===== src/rtl/sha2_pkg.sv =====
// Shared SHA-2 message-schedule definitions: sigma constants and functions,
// the stream FSM encoding, and the fixed padding words for an 8-word digest.
package sha2_pkg;

    typedef enum logic {
        IDLE   = 1'b0,
        STREAM = 1'b1
    } state_t;

    localparam int S0_ROT_A_32 = 7;
    localparam int S0_ROT_B_32 = 18;
    localparam int S0_SHR_32   = 3;
    localparam int S1_ROT_A_32 = 17;
    localparam int S1_ROT_B_32 = 19;
    localparam int S1_SHR_32   = 10;

    localparam int S0_ROT_A_64 = 1;
    localparam int S0_ROT_B_64 = 8;
    localparam int S0_SHR_64   = 7;
    localparam int S1_ROT_A_64 = 19;
    localparam int S1_ROT_B_64 = 61;
    localparam int S1_SHR_64   = 6;

    localparam logic [31:0] PAD_W8_32  = 32'h8000_0000;
    localparam logic [31:0] PAD_W15_32 = 32'h0000_0100;
    localparam logic [63:0] PAD_W8_64  = 64'h8000_0000_0000_0000;
    localparam logic [63:0] PAD_W15_64 = 64'h0000_0000_0000_0200;

    // Words are carried in 64-bit containers; 32-bit words live in the low half.
    function automatic logic [63:0] rotr(input logic [63:0] x, input int n, input int w);
        logic [31:0] lo;
        lo = x[31:0];
        if (w == 32)
            return {32'h0, (lo >> n) | (lo << (32 - n))};
        return (x >> n) | (x << (64 - n));
    endfunction

    function automatic logic [63:0] shr(input logic [63:0] x, input int n, input int w);
        if (w == 32)
            return {32'h0, x[31:0] >> n};
        return x >> n;
    endfunction

    function automatic logic [63:0] s0(input logic [63:0] x, input int w);
        if (w == 32)
            return rotr(x, S0_ROT_A_32, 32) ^ rotr(x, S0_ROT_B_32, 32) ^ shr(x, S0_SHR_32, 32);
        return rotr(x, S0_ROT_A_64, 64) ^ rotr(x, S0_ROT_B_64, 64) ^ shr(x, S0_SHR_64, 64);
    endfunction

    function automatic logic [63:0] s1(input logic [63:0] x, input int w);
        if (w == 32)
            return rotr(x, S1_ROT_A_32, 32) ^ rotr(x, S1_ROT_B_32, 32) ^ shr(x, S1_SHR_32, 32);
        return rotr(x, S1_ROT_A_64, 64) ^ rotr(x, S1_ROT_B_64, 64) ^ shr(x, S1_SHR_64, 64);
    endfunction

    // Padding for words 8..15 of a block holding an 8-word digest.
    function automatic logic [63:0] pad_word(input int k, input int w);
        if (k == 8)
            return (w == 32) ? {32'h0, PAD_W8_32} : PAD_W8_64;
        if (k == 15)
            return (w == 32) ? {32'h0, PAD_W15_32} : PAD_W15_64;
        return 64'h0;
    endfunction

endpackage


===== src/rtl/sha2_w_step.sv =====
// Combinational single-word schedule expander:
// new_w = s1(x14) + x9 + s0(x1) + x0, modulo 2^WORD_W.
module sha2_w_step
    import sha2_pkg::*;
#(
    parameter int WORD_W = 32
) (
    input  logic [WORD_W-1:0] x0,
    input  logic [WORD_W-1:0] x1,
    input  logic [WORD_W-1:0] x9,
    input  logic [WORD_W-1:0] x14,
    output logic [WORD_W-1:0] new_w
);

    logic [63:0] sum;
    logic        unused_hi;

    assign sum       = s1(64'(x14), WORD_W) + 64'(x9) + s0(64'(x1), WORD_W) + 64'(x0);
    assign new_w     = sum[WORD_W-1:0];
    assign unused_hi = ^sum;

endmodule


===== src/rtl/sha2_w_expander_pipe.sv =====
// SHA-2 message-schedule streamer: loads one 16-word block and emits
// W[0..ROUNDS-1], P words per beat. Optional feature: SHA2_W_AUTOPAD_EN.
module sha2_w_expander_pipe
    import sha2_pkg::*;
#(
    parameter int WORD_W = 32,
    parameter int ROUNDS = 64,
    parameter int P      = 1
) (
    input  logic                 CLK,
    input  logic                 RST,
    input  logic                 abort,
    input  logic                 in_valid,
    output logic                 in_ready,
    input  logic [16*WORD_W-1:0] block_in,
    input  logic                 pad_mode,
    output logic                 w_valid,
    input  logic                 w_ready,
    output logic [P*WORD_W-1:0]  w_out,
    output logic [6:0]           w_idx,
    output logic                 w_last,
    output logic                 busy
);

    generate
        if (!(WORD_W == 32 || WORD_W == 64)) begin : g_bad_word
            $error("sha2_w_expander_pipe: WORD_W must be 32 or 64");
        end
        if (!(P == 1 || P == 2 || P == 4) || (ROUNDS % P) != 0 || (16 % P) != 0) begin : g_bad_p
            $error("sha2_w_expander_pipe: illegal P for ROUNDS");
        end
        if (ROUNDS > 127 || ROUNDS < 16) begin : g_bad_rounds
            $error("sha2_w_expander_pipe: ROUNDS out of range");
        end
    endgenerate

    state_t state, state_nxt;

    // win[k] is W[w_idx + k]; the head word sits at index 0.
    logic [15:0][WORD_W-1:0] win;
    logic [15:0][WORD_W-1:0] load_w;
    logic [15:0][WORD_W-1:0] shifted;
    logic [P-1:0][WORD_W-1:0] new_w;

    logic accept;
    logic xfer;
    logic last_beat;

    assign accept    = (state == IDLE) && in_valid && !abort;
    assign xfer      = (state == STREAM) && w_ready && !abort;
    assign last_beat = (state == STREAM) && (w_idx == 7'(ROUNDS - P));

`ifdef SHA2_W_AUTOPAD_EN
    always_comb begin
        for (int k = 0; k < 16; k++) begin
            load_w[k] = block_in[(15-k)*WORD_W +: WORD_W];
            if (pad_mode && k >= 8)
                load_w[k] = WORD_W'(pad_word(k, WORD_W));
        end
    end
`else
    logic unused_pad;
    assign unused_pad = pad_mode;

    always_comb begin
        for (int k = 0; k < 16; k++)
            load_w[k] = block_in[(15-k)*WORD_W +: WORD_W];
    end
`endif

    // Lane j needs x[14+j]; past the window edge that is a word produced by lane j-2.
    for (genvar j = 0; j < P; j++) begin : g_step
        logic [WORD_W-1:0] x14;
        if (j < 2) begin : g_win
            assign x14 = win[14+j];
        end else begin : g_chain
            assign x14 = new_w[j-2];
        end
        sha2_w_step #(.WORD_W(WORD_W)) u_step (
            .x0   (win[j]),
            .x1   (win[j+1]),
            .x9   (win[j+9]),
            .x14  (x14),
            .new_w(new_w[j])
        );
    end

    for (genvar k = 0; k < 16; k++) begin : g_shift
        if (k + P < 16) begin : g_keep
            assign shifted[k] = win[k+P];
        end else begin : g_new
            assign shifted[k] = new_w[k+P-16];
        end
    end

    for (genvar j = 0; j < P; j++) begin : g_out
        assign w_out[(P-1-j)*WORD_W +: WORD_W] = win[j];
    end

    always_ff @(posedge CLK or negedge RST) begin
        if (!RST)
            state <= IDLE;
        else
            state <= state_nxt;
    end

    always_comb begin
        state_nxt = state;
        in_ready  = 1'b0;
        w_valid   = 1'b0;
        busy      = 1'b0;
        w_last    = 1'b0;
        case (state)
            IDLE: begin
                in_ready = 1'b1;
                if (accept)
                    state_nxt = STREAM;
            end
            STREAM: begin
                w_valid = 1'b1;
                busy    = 1'b1;
                w_last  = last_beat;
                if (xfer && last_beat)
                    state_nxt = IDLE;
            end
            default: state_nxt = IDLE;
        endcase
        if (abort)
            state_nxt = IDLE;
    end

    always_ff @(posedge CLK or negedge RST) begin
        if (!RST) begin
            win   <= '0;
            w_idx <= '0;
        end else if (abort) begin
            w_idx <= '0;
        end else if (accept) begin
            win   <= load_w;
            w_idx <= '0;
        end else if (xfer) begin
            win   <= shifted;
            w_idx <= w_idx + 7'(P);
        end
    end

endmodule


===== config.mk =====
export PLATFORM = ihp-sg13g2
export DESIGN_NAME = sha2_w_expander_pipe
export DESIGN_NICKNAME = d
export VERILOG_FILES = /design/src/rtl/sha2_pkg.sv /design/src/rtl/sha2_w_step.sv /design/src/rtl/sha2_w_expander_pipe.sv
export SDC_FILE = /design/constraint.sdc
export NUM_CORES = 2
export LEC_CHECK = 0
export BUFFER_PORTS_ARGS = -buffer_cell sg13g2_buf_4
export CORE_MARGIN = 20
export CORE_UTILIZATION = 45
export DETAILED_ROUTE_END_ITERATION = 6
export GPL_TIMING_DRIVEN = 0
export PLACE_DENSITY = 0.72
export RECOVER_POWER = 100
export SETUP_SLACK_MARGIN = 0.1
export SLEW_MARGIN = 20
export SYNTH_ARGS = -nofsm -noshare
export SYNTH_HDL_FRONTEND = slang
export SYNTH_SLANG_ARGS = --single-unit

===== constraint.sdc =====
create_clock -name CLK -period 4.7 [get_ports CLK]
set_input_delay 0.94 -clock CLK [delete_from_list [all_inputs] [get_ports CLK]]
set_output_delay 0.94 -clock CLK [all_outputs]
set_load 0.01 [all_outputs]

==> flow_summary.ini <==
[logic_synthesis]
yosysSeqAreaShare_pct = 46.0
netlist_top_cells_count = a21oi_1 (573), o21ai_1 (566), nand2_1 (562)
syn_nets = 4281
synthMuxAreaShare_pct = 0.754
syn_area_um2 = 55300
netlist.area_leader.share_pct = 46.0
synth-main-ff-cell = dfrbpq_1
synth_xor_area_share_pct = 7.53
ys_types = 39
yosysWarnings = 1
synth_top_area_cell = dfrbpq_1
yosys-top-cells-area = dfrbpq_1 (46%), a21oi_1 (9.4%), o21ai_1 (9.3%)
ys_ff_latch = 520
synth.most_common_cell = a21oi_1
synth-compound-area-share_pct = 20.0
synth-simple-area-share_pct = 19.6
synth_comb_area_leader = compound AO/OA/AOI/OAI gates
avgSynthCellArea_um2 = 14.7
syn_inst = 3763

[worst_setup_path]
worst-setup-path-type = reg -> reg
slowest_stage = nor4_1
cp_common_cell = buf_1
path_cells = buf_1, buf_1, xor2_1, xnor2_1, a21oi_1, xnor2_1, mux2_1, buf_1, a21oi_1, o21ai_1, a221oi_1, o21ai_1, a221oi_1, nor4_1, o21ai_1, buf_1, o21ai_1, buf_1, a21o_1, nand3_1, or4_1, nand3_1
cp_max_fo = 8
max_stage_delay_ps = 360
end_kind = flip-flop
start_kind = flip-flop
cp.required_ps = 4930
arrival_ps = 4160

[final_layout]
fin_util_pct = 57.3
nets = 5242
antennaDiodeCount = 0
drive_above_1_share_pct = 14.2
layout-area-overhead-vs-synth_pct = 26.2
nFillCells = 6606
final_area_um2 = 69800

[placement]
dpl.hpwl_um = 155000
placed_cell_area_um2 = 65800
gp_congestion = 0.600
numPortBuffers = 558

[clock_tree]
htree_levels = 4
cts_resized = 0
clk_pin_slew_ps = 30
clock-root-buffer = buf_16
hold_buffers = 0
clockBufferDepth = 3
clk_latency_ps = 340
cts_buffers = 82
cts_setup_buffers = 0
cts_tree = built
cts.sinks = 520

[die]
die-area_um2 = 153000
die_width_um = 391
tap_cells = 0
fp-row-count = 92
io_pins = 561
core_um2 = 122000
initial_core_util_pct = 45.4
die_y_um = 391

[detailed_routing]
metal4_length_um = 12200
drt_first_pass_iters = 5
drt-initial-drc-count = 2411
wl_metal2_um = 88100
vias = 30800
vias_per_cell = 6.50
top_layer = Metal5
wl_metal3_um = 80900
drc = 0
antenna_left = 0
avgRoutedWirePerCell_um = 38.4
wl_um = 182000

[sta]
finalCriticalPeriod_ps = 3940
max_freq_ghz = 0.254
drv_slew = 0
fin_skew_ps = 16.9
rsz0062_at_grt = false
drv_fanout = 1
finalCritPeriodShare_pct = 83.7
hold_violations = 0
tightest_slew_ps = 418
relSlewSlack_pct = 83.3
setup_viol = 0

[global_routing]
grt_overflow = 0
grt_pass1_wl_um = 252000
grt_usage_pct = 15.0
grt_start_max_net_pins = 17
antenna_found_initial = 1
grt_pass1_vias = 29800

[min_path]
min-delay-path-class = reg -> reg

[pwr]
power_density_nw_per_um2 = 354
peakVddDrop_v = 0.0678
leakage_uw = 3.75

[run]
cap_violations = 0

[status]
status = finished with violations
violations = fanout limit
## metal layers
layer | up-vias | global-route usage, %
Metal4 | 44 | 1.10
Metal5 | - | 0.102
Metal1 | 14800 | -
Metal3 | 1389 | 24.1
Metal2 | 14600 | 36.0
## through the flow
step                      cells  hold WS (ps)  TNS, ps  total power [uW]  setup slack [ps]
after global placement     4321           271   -17940             19700              -205
after detailed placement   4640           277        0             20100              1060
final                      4737           281        0             24700               765
after global routing       4737           294        0             25900               422
after floorplan            3763           262        0             16700              1900
after CTS                  4737           283        0             24500              1080
## cell families (layout without fill, tap and decap cells)
kind of cell | count (synthesis) | in the layout
AND/OR/NAND/NOR | 1318 | 1318
AO/OA/AOI/OAI | 1197 | 1197
buffers and inverters | 418 | 1392
flip-flops | 520 | 520
multiplexers | 23 | 23
XOR/XNOR | 287 | 287
## cell usage in the layout, fill, tap and decap left out, types with 13 or more instances in the layout
cell / n
a21o_1: 31
buf_16: 97
nand2b_1: 25
nand2_1: 562
buf_2: 29
buf_1: 688
xnor2_1: 237
o21ai_1: 566
xor2_1: 50
or2_1: 18
nor3_1: 13
a221oi_1: 14
dfrbpq_1: 520
nand3_1: 29
nor2_1: 144
and2_1: 477
buf_4: 523
inv_1: 30
a21oi_1: 573
mux2_1: 23
## report_power, final
part	switching, uW	internal [uW]
logic	7150	4570
registers	540	8010
clock network	1460	2990
total	9150	15600
## worst max-delay path, delay by kind of cell, from the launching register on
kind	cells	cell delay (ps)
AO/OA/AOI/OAI	9	1310
buffers and inverters	5	820
AND/OR/NAND/NOR	4	770
XOR/XNOR	3	610
flip-flops	1	160
multiplexers	1	160
## layout make-up
| cell class | count | area, um^2 | share of cell area, % |
|---|---|---|---|
| Multi-Input combinational cell | 2825 | 26500 | 37.9 |
| Buffer | 386 | 3120 | 4.47 |
| Sequential cell | 520 | 25500 | 36.5 |
| Clock buffer | 97 | 4400 | 6.30 |
| Inverter | 32 | 178 | 0.255 |
| Timing Repair Buffer | 877 | 10200 | 14.6 |
## path summary, 6_finish.rpt
kind / startpoint / to / slack, ps / depth (start not counted)
max in group asynchronous: RST / shifted[93]$_DFFE_PN0P_ / 2140 / 7
min in group asynchronous: RST / w_out[25]$_DFFE_PN0P_ / 1520 / 3
setup / recovery: shifted[18]$_DFFE_PN0P_ / shifted[478]$_DFFE_PN0P_ / 760 / 22
hold reg to reg: shifted[158]$_DFFE_PN0P_ / shifted[158]$_DFFE_PN0P_ / 280 / 2
hold / removal: shifted[158]$_DFFE_PN0P_ / shifted[158]$_DFFE_PN0P_ / 280 / 2
setup reg to reg: shifted[18]$_DFFE_PN0P_ / shifted[478]$_DFFE_PN0P_ / 760 / 22
## flip-flops by register name (all words and copies together) (netlist names)
signal,count
shifted,448
g_step.x14,32
w_out,32
w_idx,7
state,1
No activity file was read; power rests on OpenSTA's default activity.
